--- config.mk ---
export PLATFORM = asap7
export DESIGN_NAME = pcie_rx_cpl_extractor
export DESIGN_NICKNAME = d
export VERILOG_FILES = /design/src/rtl/pcie_rx_cpl_extractor.sv
export SDC_FILE = /design/constraint.sdc
export NUM_CORES = 1
export LEC_CHECK = 0
export BUFFER_PORTS_ARGS = -buffer_cell BUFx4_ASAP7_75t_R
export CAP_MARGIN = 25
export CELL_PAD_IN_SITES_DETAIL_PLACEMENT = 1
export CELL_PAD_IN_SITES_GLOBAL_PLACEMENT = 1
export CORE_UTILIZATION = 39
export CORNER = BC
export DETAILED_ROUTE_END_ITERATION = 10
export GPL_ROUTABILITY_DRIVEN = 0
export HOLD_SLACK_MARGIN = 12.0
export PLACE_DENSITY = 0.78
export SYNTH_ARGS = -nofsm -noshare
export SYNTH_HDL_FRONTEND = slang
export SYNTH_SLANG_ARGS = --single-unit
--- constraint.sdc ---
# times in ps, capacitances in fF
create_clock -name clk_i -period 220 [get_ports clk_i]
set_input_delay 11 -clock clk_i [delete_from_list [all_inputs] [get_ports clk_i]]
set_output_delay 11 -clock clk_i [all_outputs]
set_load 2 [all_outputs]
--- src/rtl/pcie_rx_cpl_extractor.sv ---
// Completion extractor: keeps successful CplD TLPs from a 64-bit AXI4-Stream RX port,
// strips the 3DW header and realigns payload DWs into 64-bit words tagged with the completion tag.
module pcie_rx_cpl_extractor #(
    parameter int CNT_W = 16
) (
    input  logic             clk_i,
    input  logic             rst_n,
    input  logic [63:0]      rx_tdata_i,
    input  logic [7:0]       rx_tkeep_i,
    input  logic             rx_tlast_i,
    input  logic             rx_tvalid_i,
    output logic             rx_tready_o,
    output logic [7:0]       dma_tag_o,
    output logic             dma_data_valid_o,
    output logic [63:0]      dma_data_o,
    output logic             cpl_err_o,
    output logic             len_err_o,
    output logic [CNT_W-1:0] discard_cnt_o
);

    typedef enum logic [1:0] {IDLE, HDR, DATA, SKIP} state_t;

    state_t             state, state_d;
    logic [31:0]        pending, pending_d;
    logic [10:0]        dw_cnt, dw_cnt_d, cnt_next;
    logic [10:0]        len, len_d;
    logic               flush, flush_d;
    logic [7:0]         tag_d;
    logic [63:0]        data_d;
    logic               valid_d, cpl_err_d, len_err_d;
    logic [CNT_W-1:0]   discard_d;

    logic               beat;
    logic [1:0]         hdr_fmt;
    logic [4:0]         hdr_type;
    logic [9:0]         hdr_len;
    logic [2:0]         hdr_status;
    logic               is_cpl, fwd;

    assign beat       = rx_tvalid_i & rx_tready_o;
    assign hdr_fmt    = rx_tdata_i[30:29];
    assign hdr_type   = rx_tdata_i[28:24];
    assign hdr_len    = rx_tdata_i[9:0];
    assign hdr_status = rx_tdata_i[47:45];
    assign is_cpl     = (hdr_type == 5'b01010);
    assign fwd        = (hdr_fmt == 2'b10) && is_cpl && (hdr_status == 3'b000) && !rx_tlast_i;

    always_comb begin
        state_d   = state;
        pending_d = pending;
        dw_cnt_d  = dw_cnt;
        cnt_next  = dw_cnt;
        len_d     = len;
        flush_d   = 1'b0;
        tag_d     = dma_tag_o;
        data_d    = dma_data_o;
        valid_d   = 1'b0;
        cpl_err_d = 1'b0;
        len_err_d = 1'b0;
        discard_d = discard_cnt_o;

        // Deferred flush from a DATA tlast lands on the next TLP's beat 0, which never emits.
        if (flush) begin
            valid_d = 1'b1;
            data_d  = {32'h0, pending};
        end

        if (beat) begin
            unique case (state)
                IDLE: begin
                    len_d = {(hdr_len == 10'd0), hdr_len};
                    if (fwd) begin
                        state_d = HDR;
                    end else begin
                        if (discard_cnt_o != '1)
                            discard_d = discard_cnt_o + 1'b1;
                        cpl_err_d = is_cpl && (hdr_status != 3'b000);
                        state_d   = rx_tlast_i ? IDLE : SKIP;
                    end
                end
                HDR: begin
                    tag_d     = rx_tdata_i[15:8];
                    pending_d = rx_tdata_i[63:32];
                    dw_cnt_d  = 11'd1;
                    if (rx_tlast_i) begin
                        state_d   = IDLE;
                        valid_d   = 1'b1;
                        data_d    = {32'h0, rx_tdata_i[63:32]};
                        len_err_d = (len != 11'd1);
                    end else begin
                        state_d = DATA;
                    end
                end
                DATA: begin
                    valid_d = 1'b1;
                    data_d  = {rx_tdata_i[31:0], pending};
                    if (rx_tkeep_i == 8'hFF) begin
                        pending_d = rx_tdata_i[63:32];
                        cnt_next  = dw_cnt + 11'd2;
                    end else begin
                        cnt_next  = dw_cnt + 11'd1;
                    end
                    dw_cnt_d = cnt_next;
                    if (rx_tlast_i) begin
                        state_d   = IDLE;
                        flush_d   = (rx_tkeep_i == 8'hFF);
                        len_err_d = (cnt_next != len);
                    end
                end
                SKIP: begin
                    if (rx_tlast_i)
                        state_d = IDLE;
                end
                default: state_d = IDLE;
            endcase
        end
    end

    always_ff @(posedge clk_i) begin
        if (!rst_n) begin
            state            <= IDLE;
            pending          <= '0;
            dw_cnt           <= '0;
            len              <= '0;
            flush            <= 1'b0;
            rx_tready_o      <= 1'b0;
            dma_tag_o        <= '0;
            dma_data_valid_o <= 1'b0;
            dma_data_o       <= '0;
            cpl_err_o        <= 1'b0;
            len_err_o        <= 1'b0;
            discard_cnt_o    <= '0;
        end else begin
            state            <= state_d;
            pending          <= pending_d;
            dw_cnt           <= dw_cnt_d;
            len              <= len_d;
            flush            <= flush_d;
            rx_tready_o      <= 1'b1;
            dma_tag_o        <= tag_d;
            dma_data_valid_o <= valid_d;
            dma_data_o       <= data_d;
            cpl_err_o        <= cpl_err_d;
            len_err_o        <= len_err_d;
            discard_cnt_o    <= discard_d;
        end
    end

endmodule
== Word-level counts from Yosys, hierarchy flattened ==
Cells that the tools add are included.

* Register bits after elaboration: 149
* Input bits: 76

* Add/sub/neg operators: 3
* Equal/unequal tests: 11
* Multiplexer cells: 23
* Bitwise operators: 5
* Reduce and logical (&&, ||, !) cells: 20

{| class="wikitable"
|+ Operator list
! cell !! number
|-
| 64-bit 2-to-1 mux || 3
|-
| 64-bit one-hot mux with 2 select lines || 1
|-
| 32-bit one-hot mux with 2 select lines || 1
|-
| 11-bit 2-to-1 mux || 3
|-
| 32-bit 2-to-1 mux || 1
|-
| 11-bit one-hot mux with 2 select lines || 1
|-
| 16-bit by 1-bit adder with 16-bit output, second input constant || 1
|-
| 16-bit inequality test, second input constant || 1
|-
| 11-bit by 1-bit adder with 11-bit output, second input constant || 1
|-
| 11-bit by 2-bit adder with 11-bit output, second input constant || 1
|-
| 11-bit by 1-bit inequality test with 1-bit output, second input constant || 1
|-
| 11-bit inequality test || 1
|-
| 10-bit zero test || 1
|-
| 2-bit AND reduction || 5
|-
| 8-bit equality test, second input constant || 1
|-
| 2-bit 2-to-1 mux || 4
|-
| 4-bit AND reduction || 2
|-
| 2-bit equality test, second input constant || 3
|-
| 1-bit 2-to-1 mux || 6
|-
| 2-bit one-hot mux with 3 select lines || 1
|-
| 5-bit by 4-bit equality test with 1-bit output, second input constant || 1
|-
| 1-bit logical AND || 4
|-
| 1-bit NOT || 4
|-
| 1-bit one-hot mux with 2 select lines || 2
|-
| other kinds (12) || 12
|}

== Logic depth before layout (Yosys ltp) ==
Gate-level depths: netlist of the first run.

* Depth after elaboration: 7
* Depth in mapped cells: 9
* Gate-level depth less buffers: 7

== Worst setup path after synthesis of the first run ==
OpenSTA, ideal clock, no wires.

* Path type: flip-flop to flip-flop
* Start: register state[1]
* End: register pending[4]
* Library setup time: 15.2 ps
* Data arrival time: 203.5 ps
* Data required time: 204.8 ps
* Path slack: 1.3 ps
* Stages on the path, launching flop included: 10
* Clock period less this slack: 218.7 ps
* Path through: DFFHQNx1 > INVx2 > AND2x4 > NAND2x2 > AND2x2 > AO21x1 > BUFx3 > BUFx3 > NAND2x1 > OA211x2

* Longest elaborated chain between the ends: 3
* Elaborated cells between the ends (all ways): 6
* Classes of those cells: 3 x eq/ne; 1 x mux; 2 x reduce/logical

{| class="wikitable"
|+ Ends and longest elaborated chain
! element !! RTL line !! source
|-
| start: declaration || 23 || <nowiki>state_t state, state_d;</nowiki>
|-
| start signal: assignment || 134 || <nowiki>state <= state_d;</nowiki>
|-
| 2-bit equality test or 2-bit by 1-bit equality test with 1-bit output (tied branches) || 69 || <nowiki>unique case (state)</nowiki>
|-
| 2-bit inequality test (no source line) or 2-bit nonzero test (tied branches) || -- ||
|-
| 3-bit AND reduction (no source line) || -- ||
|-
| end signal: assignment || 135 || <nowiki>pending <= pending_d;</nowiki>
|-
| end: declaration || 24 || <nowiki>logic [31:0] pending, pending_d;</nowiki>
|}

Parallel ways exist; a longest one is shown, timed or not.
A chain may end at the register's enable or synchronous reset.

== Final worst setup path of the first run ==
* Start: register rx_tready_o
* End: register dma_data_o[53]

* Longest elaborated chain between the ends: 2

{| class="wikitable"
|+ Ends and longest elaborated chain
! element !! RTL line !! source
|-
| start: declaration || 12 || <nowiki>output logic rx_tready_o,</nowiki>
|-
| start signal: assignment || 126 || <nowiki>rx_tready_o <= 1'b0;</nowiki>
|-
| start signal: assignment || 139 || <nowiki>rx_tready_o <= 1'b1;</nowiki>
|-
| 1-bit AND || 40 || <nowiki>assign beat = rx_tvalid_i & rx_tready_o;</nowiki>
|-
| 64-bit 2-to-1 mux || 68 || <nowiki>if (beat) begin</nowiki>
|-
| end signal: assignment || 142 || <nowiki>dma_data_o <= data_d;</nowiki>
|-
| end: declaration || 15 || <nowiki>output logic [63:0] dma_data_o,</nowiki>
|}

Every way passes these cells.

==> flow_metrics.tcl, run 1 <==
set metrics [dict create \
    worstSetupStartpointType "flip-flop" \
    start_util_pct 39.8 \
    drc 0 \
    setup_viol 0 \
    hold_viol 0 \
    grt_remaining_overflow 0 \
    hold_depth 6 \
    drtAntennaViolNets 0 \
    r2r-start "rx_tready_o" \
    portBuffers 167 \
    ys_seq_area_share_pct 43.9 \
    slew_viol_final 0 \
    p_leak_nw 102 \
    synth_top_area_share_pct 43.9 \
    clock-sinks 149 \
    yosys_warnings 1 \
    holdPathEnd "len_err_o" \
    ctsRootBufferMaster "BUFx4" \
    via_per_inst 6.63 \
    hold_class "in2reg" \
    holdWs_ps 13.7 \
    finalClockSkew_ps 6.76 \
    ys.flop_type "DFFHQNx1" \
    post-dp-hpwl_mm 1.71 \
    ys_top_cells_by_area "DFFHQNx1 44%, INVx1 6.5%, OA211x2 6.2%, OA222x2 5.7%, NAND2x1 5.6%" \
    crit_fanout 16 \
    grtUsagem2_pct 22.2 \
    die-area_um2 321 \
    die_h_um 17.9 \
    path_cells "INVx3 -> NAND2x1 -> OR3x1 -> OR2x6 -> AND3x1 -> BUFx6f -> AO32x1 -> BUFx2 -> AND2x2" \
    r2r_cells 9 \
    wl_per_cell_um 2.19 \
    grt_pass1_vias 8797 \
    yosys.area.top_type "DFFHQNx1" \
    fin_crit_ps 214 \
    vias 8958 \
    syn_inst 763 \
    worstSetupPathType "reg2reg" \
    outcome "complete, no violations" \
    tightest_slew_ps 80.6 \
    r2r_slack_ps 6 \
    antennaDiodeCount 0 \
    fin_ws_ps 5.52 \
    nets 1299 \
    slowest_stage "DFFHQNx1" \
    async_flop_share_pct 0 \
    ys_seq_elements 149 \
    ios 168 \
    r2r-end "dma_data_o[53]" \
    maxCapViolCount 0 \
    critical_path_required_ps 276 \
    dr.pass1.iters 3 \
    clk_path_buf_depth 2 \
    cpPeakStageDelay_ps 45 \
    grt_use_m3_pct 22.8 \
    drive_above_1_share_pct 57.3 \
    clock_latency_ps 66 \
    synth_area_per_cell_um2 0.130 \
    dpl_worst_slack_ps 6.64 \
    grt_pass1_wl_mm 4.41 \
    area_delta_synth_final_pct 48.3 \
    grt_usage_pct 10.6 \
    synth.distinct_cells 43 \
    die_w_um 17.9 \
    synth_nets 839 \
    grtUsagem4_pct 3.99 \
    dp_cells 1052 \
    worstHoldStart "rx_tlast_i" \
    core-area_um2 249 \
    grt_max_degree 55 \
    fmax_mhz 4660 \
    synth_area_um2 98.9 \
    final_cells 1352 \
    power_density_nw_per_um2 17100 \
    slew_headroom_pct 74.8 \
    cts_htree_levels 4 \
    clkTransAtPathRegs_ps 13 \
    routed_wl_mm 2.96 \
    final_util_pct 59.0 \
    end_kind "flip-flop" \
    rows 58 \
    grt_busiest_layer "M3" \
    cts_tree "built" \
    numCtsBuffers 17 \
    crit_arrival_ps 270 \
    ir_drop_mv 8.54 \
    drtIter0Drc 194 \
    period_share_pct 97.5 \
]
## logic make-up after synthesis
| family | after synthesis | synth area share, % |
|---|---|---|
| and+or+nand+nor | 232 | 21.5 |
| buffers and inverters | 200 | 10.8 |
| AOI/OAI and AO/OA | 171 | 22.0 |
| DFF | 149 | 43.9 |
| xor gates and xnor gates | 11 | 1.81 |
## worst max-delay path by stage
stage / from / slack [ps] / depth (start not counted) / to
after CTS: state[1] / 3 / 10 / pending[28]
after global placement: rx_tready_o / 9 / 8 / dma_data_o[51]
after detailed placement: rx_tready_o / 7 / 8 / dma_data_o[51]
final: rx_tready_o / 6 / 9 / dma_data_o[53]
after global routing: rx_tready_o / -0.6 / 9 / dma_data_o[50]
after floorplan: state[1] / 1 / 9 / pending[4]
## cell type report
| type | instances | area, um2 |
|---|---|---|
| fillers | 1853 | 102 |
| multi-input cells | 415 | 45.0 |
| flip-flops and latches | 149 | 43.4 |
| repair buffers | 491 | 42.3 |
| inverters | 149 | 6.58 |
| clock buffers | 23 | 4.62 |
| well taps | 116 | 3.38 |
| clock inverters | 9 | 1.37 |
## power breakdown
group | internal [mW] | total, mW | switching, mW
clock | 0.617 | 1.08 | 0.464
combinational | 0.207 | 0.353 | 0.146
sequential | 1.06 | 1.07 | 0.0166
## per-layer routing
layer  wire (um)  share of wire [%]  vias up
M4           276                9.3       94
M5            63                2.1        0
M7             0                  0        -
M1             -                  -     3505
M3          1550                 52      501
M2          1070                 36     4858
M6             0                  0        0
## what timing repair did
item | CTS | global route
hold buffers | 219 | 44
setup buffers | 0 | 2
gates resized for setup | 0 | 1
endpoints found under the hold margin | 134 | 66
endpoints found under the setup margin | 0 | 31
## stage by stage
step                      power, mW  area (um2)  TNS [ps]
after floorplan                1.26        98.9         0
after global placement         1.35         121         0
after detailed placement       1.35         121         0
after CTS                      2.49         143         0
after global routing           2.56         147    -0.621
final                          2.51         147         0
## cells in the final DEF (no fill, tap or decap), types with 4 or more instances in the layout
master	Yosys	routed
OR4x1	8	8
OA222x2	32	32
AO32x1	34	34
OR2x2	14	13
BUFx6f	2	14
BUFx4	1	168
NAND2x1	63	63
OA211x2	53	53
BUFx2	40	265
BUFx10	0	16
XNOR2x2	7	7
OAI21x1	6	6
BUFx3	5	45
AND4x1	4	4
NOR2x1	40	40
AOI21x1	10	10
AND2x2	49	49
DFFHQNx1	149	149
AO21x1	16	16
INVx1	146	146
AND3x1	23	23
OR3x1	16	16
OA21x2	12	12
## synth_stat cells (2+ instances only)
master    number
DFFHQNx1     149
INVx1        146
NAND2x1       63
OA211x2       53
AND2x2        49
BUFx2         40
NOR2x1        40
AO32x1        34
OA222x2       32
AND3x1        23
AO21x1        16
OR3x1         16
OR2x2         14
OA21x2        12
AOI21x1       10
OR4x1          8
XNOR2x2        7
OAI21x1        6
BUFx3          5
AND4x1         4
AND5x1         3
BUFx4f         3
AND2x4         2
AND4x2         2
AO221x1        2
AO31x2         2
BUFx6f         2
INVx2          2
OR3x2          2
OR5x1          2
XOR2x2         2
## state kept, by name (all words and copies together), names as in the netlist, 2 cells and up
name	flops
len	11
dw_cnt	11
dma_tag_o	8
discard_cnt_o	16
pending	32
dma_data_o	64
state	2
## critical path, delay by kind of cell (launching register included)
| kind | cells | cell delay [ps] |
|---|---|---|
| AO/OA/AOI/OAI | 1 | 21 |
| buffers and inverters | 3 | 41 |
| flip-flops | 1 | 45 |
| AND/OR/NAND/NOR | 5 | 95 |
Power figures use the tool's default switching activity.
==> inputs of run 2 (changes only) <==
Settings changed: CTS_BUF_LIST from default to BUFx16f_ASAP7_75t_R, GPL_ROUTABILITY_DRIVEN 0 to default.
==> flow_metrics.tcl, run 2 (synthesis results as in run 1) <==
set metrics [dict create \
    end_kind "flip-flop" \
    rows 58 \
    die_h_um 17.9 \
    largest_register_ffs 64 \
    clk_path_buf_depth 2 \
    die_w_um 17.9 \
    holdPathEnd "dw_cnt[6]" \
    setup_viol 0 \
    r2r_cells 8 \
    antennaDiodeCount 0 \
    final_common_cell "BUFx4" \
    routed_wl_mm 2.58 \
    ctsRootBufferMaster "BUFx16f" \
    hold_depth 5 \
    cts_tree "built" \
    drtIter0Drc 159 \
    numCtsBuffers 17 \
    hold_class "in2reg" \
    vias 8199 \
    slowest_stage "DFFHQNx1" \
    r2r-end "dma_data_o[37]" \
    grt_pass1_vias 8216 \
    mostFrequentLayoutCells "167 x BUFx4, 149 x DFFHQNx1, 146 x INVx1, 141 x BUFx2, 63 x NAND2x1" \
    nets 1174 \
    period_share_pct 98.7 \
    worstHoldStart "rx_tvalid_i" \
    slew_viol_final 0 \
    wl_m3_mm 1.26 \
    dr.pass1.iters 3 \
    die-area_um2 321 \
    via_per_inst 6.68 \
    fin_setup_tns_ps 0 \
    slew_headroom_pct 77.3 \
    clkTransAtPathRegs_ps 11 \
    grt_max_degree 55 \
    tightest_slew_ps 72.6 \
    r2r-start "rx_tready_o" \
    wl_m4_um 232 \
    ios 168 \
    drc 0 \
    power_mw 2.69 \
    cpPeakStageDelay_ps 43 \
    hold_viol 0 \
    clock-sinks 149 \
    clock_latency_ps 48 \
    critical_path_required_ps 263 \
    cpLargestDelayFamily "simple AND/OR/NAND/NOR gates" \
    reg_top3 "dma_data_o (64), pending (32), discard_cnt_o (16)" \
    fill_cells 1762 \
    top_register "dma_data_o" \
    crit_arrival_ps 260 \
    fmax_mhz 4610 \
    grt_pass1_wl_mm 4.09 \
    ir_drop_mv 11.9 \
    fin_crit_ps 217 \
    crit_fanout 16 \
    finalClockSkew_ps 4.67 \
    critPathBufInv 2 \
    drt-m2-wl_mm 1.02 \
    grt_usage_pct 9.82 \
    rsz0062_at_grt "yes" \
    power_density_nw_per_um2 19300 \
    post-dp-hpwl_mm 1.71 \
    wl_per_cell_um 2.10 \
    gp_congestion 0.531 \
    core-area_um2 249 \
    cts.repair.resized 0 \
    worstSetupStartpointType "flip-flop" \
    portBuffers 167 \
    area_delta_synth_final_pct 40.5 \
    drive_above_1_share_pct 52.6 \
    drtAntennaViolNets 0 \
    final_util_pct 55.9 \
    outcome "complete, no violations" \
    worstSetupPathType "reg2reg" \
    grt_remaining_overflow 0 \
    maxCapViolCount 0 \
    cts_htree_levels 4 \
    p_leak_nw 96.8 \
    r2r_slack_ps 3 \
    start_util_pct 39.8 \
    path_cells "INVx3 -> NAND2x1 -> OR3x1 -> OR2x2 -> AND3x1 -> BUFx3 -> AO32x1 -> AND2x2" \
]
run 2: final cells by class:
class	instances	area [um2]	share of cell area, %
Clock buffer	18	5.77	4.15
Clock inverter	14	1.66	1.20
Inverter	149	6.58	4.73
Multi-Input combinational cell	414	44.8	32.3
Sequential cell	149	43.4	31.3
Tap cell	116	3.38	2.43
Timing Repair Buffer	367	33.3	24.0
run 2: worst max path at each step:
| stage | from | endpoint | slack, ps | cells after the start |
|---|---|---|---|---|
| CTS | rx_tready_o | pending[29] | 4 | 9 |
| global route | rx_tready_o | dma_data_o[63] | -1 | 8 |
| detailed placement | rx_tready_o | dma_data_o[51] | 7 | 8 |
| finish | rx_tready_o | dma_data_o[37] | 3 | 8 |
| global placement | rx_tready_o | dma_data_o[51] | 9 | 8 |
| floorplan | state[1] | pending[4] | 1 | 9 |
run 2: tightest hold or removal path: cells and delay by family:
family	cells	cell delay [ps]
AO/OA/AOI/OAI	1	6
AND/OR/NAND/NOR	2	22
buffers and inverters	2	32
run 2: metal layers:
| metal | up-vias | global-route usage, % | part of all wire (%) |
|---|---|---|---|
| M1 | 3254 | - | - |
| M2 | 4413 | 21.8 | 39 |
| M3 | 444 | 20.0 | 49 |
| M4 | 88 | 3.58 | 9.0 |
| M5 | 0 | 2.54 | 2.7 |
| M6 | 0 | 0 | 0 |
| M7 | - | 0 | 0 |
run 2: per-stage QoR:
step	area (um2)	cells	hold slack (ps)	worst slack, ps
floorplan	98.9	763	1.80	1.34
global route	139	1227	13.3	-1.43
finish	139	1227	12.5	2.95
detailed placement	121	1052	39.6	6.64
CTS	139	1224	12.1	3.86
global placement	121	1052	39.5	9.13
run 2: report_power, final:
group,switching [mW],internal (mW)
Combinational,0.130,0.173
Clock,0.519,0.784
Sequential,0.0159,1.06
Total,0.665,2.02
run 2: what timing repair did:
item | in CTS | in global routing
setup buffers | 0 | 2
endpoints found under the setup margin | 0 | 16
endpoints found under the hold margin | 129 | 0
hold buffers | 140 | 0
==> inputs of run 3 (changes only) <==
Settings changed: CTS_BUF_LIST BUFx16f_ASAP7_75t_R to BUFx8_ASAP7_75t_R BUFx16f_ASAP7_75t_R.
==> flow_metrics.tcl, run 3 (synthesis results as in run 1) <==
set metrics [dict create \
    outcome "complete, no violations" \
    via_per_inst 6.62 \
    pwr-share-seq_pct 39.0 \
    grt_pass1_vias 8772 \
    ir_drop_mv 10.6 \
    top_register "dma_data_o" \
    reg_top3 "dma_data_o (64), pending (32), discard_cnt_o (16)" \
    ios 168 \
    pwr-share-clk_pct 48.6 \
    core-area_um2 249 \
    gp_congestion 0.531 \
    wl_per_cell_um 2.17 \
    power_density_nw_per_um2 18800 \
    clkTransAtPathRegs_ps 12 \
    tightest_slew_ps 81.8 \
    switching_share_pct 24.4 \
    routed_wl_mm 2.89 \
    grt_pass1_wl_mm 4.45 \
    grt_remaining_overflow 0 \
    fin_crit_ps 216 \
    crit_arrival_ps 266 \
    portBuffers 167 \
    worstSetupPathType "reg2reg" \
    nets 1278 \
    fmax_mhz 4630 \
    critical_path_required_ps 270 \
    area_delta_synth_final_pct 48.5 \
    clk_path_buf_depth 2 \
    rsz0062_at_grt "no" \
    power.internal_mw 2.09 \
    grt_max_degree 55 \
    mostFrequentLayoutCells "245 x BUFx2, 167 x BUFx4, 149 x DFFHQNx1, 146 x INVx1, 63 x NAND2x1" \
    hold_class "in2reg" \
    path_cells "BUFx6f -> OR3x1 -> AND2x4 -> AO21x2 -> BUFx6f -> NAND2x1 -> OA211x2 -> BUFx2" \
    slowest_stage "DFFHQNx1" \
    drt-m2-wl_mm 1.06 \
    finalClockSkew_ps 4.91 \
    die-area_um2 321 \
    fin_setup_tns_ps 0 \
    ctsRootBufferMaster "BUFx8" \
    vias 8805 \
    maxCapViolCount 0 \
    wl_m3_mm 1.52 \
    drtAntennaViolNets 0 \
    antennaDiodeCount 0 \
    numCtsBuffers 17 \
    drc 0 \
    slew_headroom_pct 74.4 \
    end_kind "flip-flop" \
    worstSetupStartpointType "flip-flop" \
    critPathBufInv 3 \
    p_comb_share_pct 12.5 \
    setup_viol 0 \
    post-dp-hpwl_mm 1.71 \
    drive_above_1_share_pct 56.5 \
    hold_viol 0 \
    grt_usage_pct 10.7 \
    period_share_pct 98.2 \
    die_w_um 17.9 \
    cts_tree "built" \
    wl_m4_um 257 \
    dpl_worst_slack_ps 6.64 \
    final_common_cell "BUFx2" \
    drtIter0Drc 205 \
    cts_htree_levels 4 \
    rows 58 \
    crit_fanout 15 \
    cpMostUsedCell "BUFx6f" \
    slew_viol_final 0 \
    clock-sinks 149 \
    cpLargestDelayFamily "simple AND/OR/NAND/NOR gates" \
    fin_ws_ps 3.92 \
    p_leak_nw 103 \
    dr.pass1.iters 4 \
    switchingPower_mw 0.675 \
    largest_register_ffs 64 \
    die_h_um 17.9 \
    clock_latency_ps 60 \
    start_util_pct 39.8 \
    cpPeakStageDelay_ps 43 \
]
==> run 3: layout make-up <==
cell class                      count  area [um2]
Fill cell                        1852         102
Multi-Input combinational cell    415        45.1
Tap cell                          116        3.38
Inverter                          149        6.58
Sequential cell                   149        43.4
Clock inverter                     11        1.49
Timing Repair Buffer              470        40.8
Clock buffer                       21        6.15
==> run 3: power groups by stage <==
stage / Clock, mW / Combinational, mW / Sequential (mW)
after floorplan: 0 / 0.151 / 1.11
after global placement: 0 / 0.246 / 1.11
after detailed placement: 0 / 0.247 / 1.11
after CTS: 1.35 / 0.329 / 1.08
after global routing: 1.38 / 0.359 / 1.08
final: 1.34 / 0.345 / 1.08
==> run 3: path summary, 6_finish.rpt <==
check                                       start           endpoint  slack, ps  cells after the start
worst max-delay path                     state[0]        pending[27]          4                      8
worst min-delay path                  rx_tvalid_i          dw_cnt[6]         12                      6
worst max register to register           state[0]        pending[27]          4                      8
worst min register to register  discard_cnt_o[14]  discard_cnt_o[14]         43                      1
==> run 3: stage by stage <==
| step | cell area (um2) | instances | util [%] | total power [mW] | hold slack, ps |
|---|---|---|---|---|---|
| 2_1_floorplan | 98.9 | 763 | - | 1.26 | 1.80 |
| 3_3_place_gp | 121 | 1052 | 48.7 | 1.35 | 39.5 |
| 3_5_place_dp | 121 | 1052 | 48.7 | 1.35 | 39.6 |
| 4_1_cts | 145 | 1302 | 58.2 | 2.75 | -13.3 |
| 5_1_grt | 147 | 1331 | 59.1 | 2.82 | 13.5 |
| 6_report | 147 | 1331 | 59.1 | 2.77 | 12.0 |
==> run 3: per-layer routing <==
| metal | vias to the layer above | share of wire, % | track usage (%) |
|---|---|---|---|
| M7 | - | 0 | 0 |
| M6 | 0 | 0 | 0 |
| M5 | 0 | 2.1 | 2.20 |
| M4 | 83 | 8.9 | 4.01 |
| M3 | 449 | 52 | 23.4 |
| M2 | 4810 | 37 | 22.3 |
| M1 | 3463 | - | - |
==> run 3: worst reg2reg max path, stage delays in order, from the launching register on <==
cell      delay, ps
DFFHQNx1         43
BUFx6f           19
OR3x1            29
AND2x4           19
AO21x2           27
BUFx6f           23
NAND2x1          13
OA211x2          21
BUFx2            13
==> run 3: timing repair <==
action	in CTS	in global routing
endpoints found under the setup margin	0	36
setup buffers	0	1
resized for setup	0	2
hold buffers	218	27
hold endpoints to repair	132	22
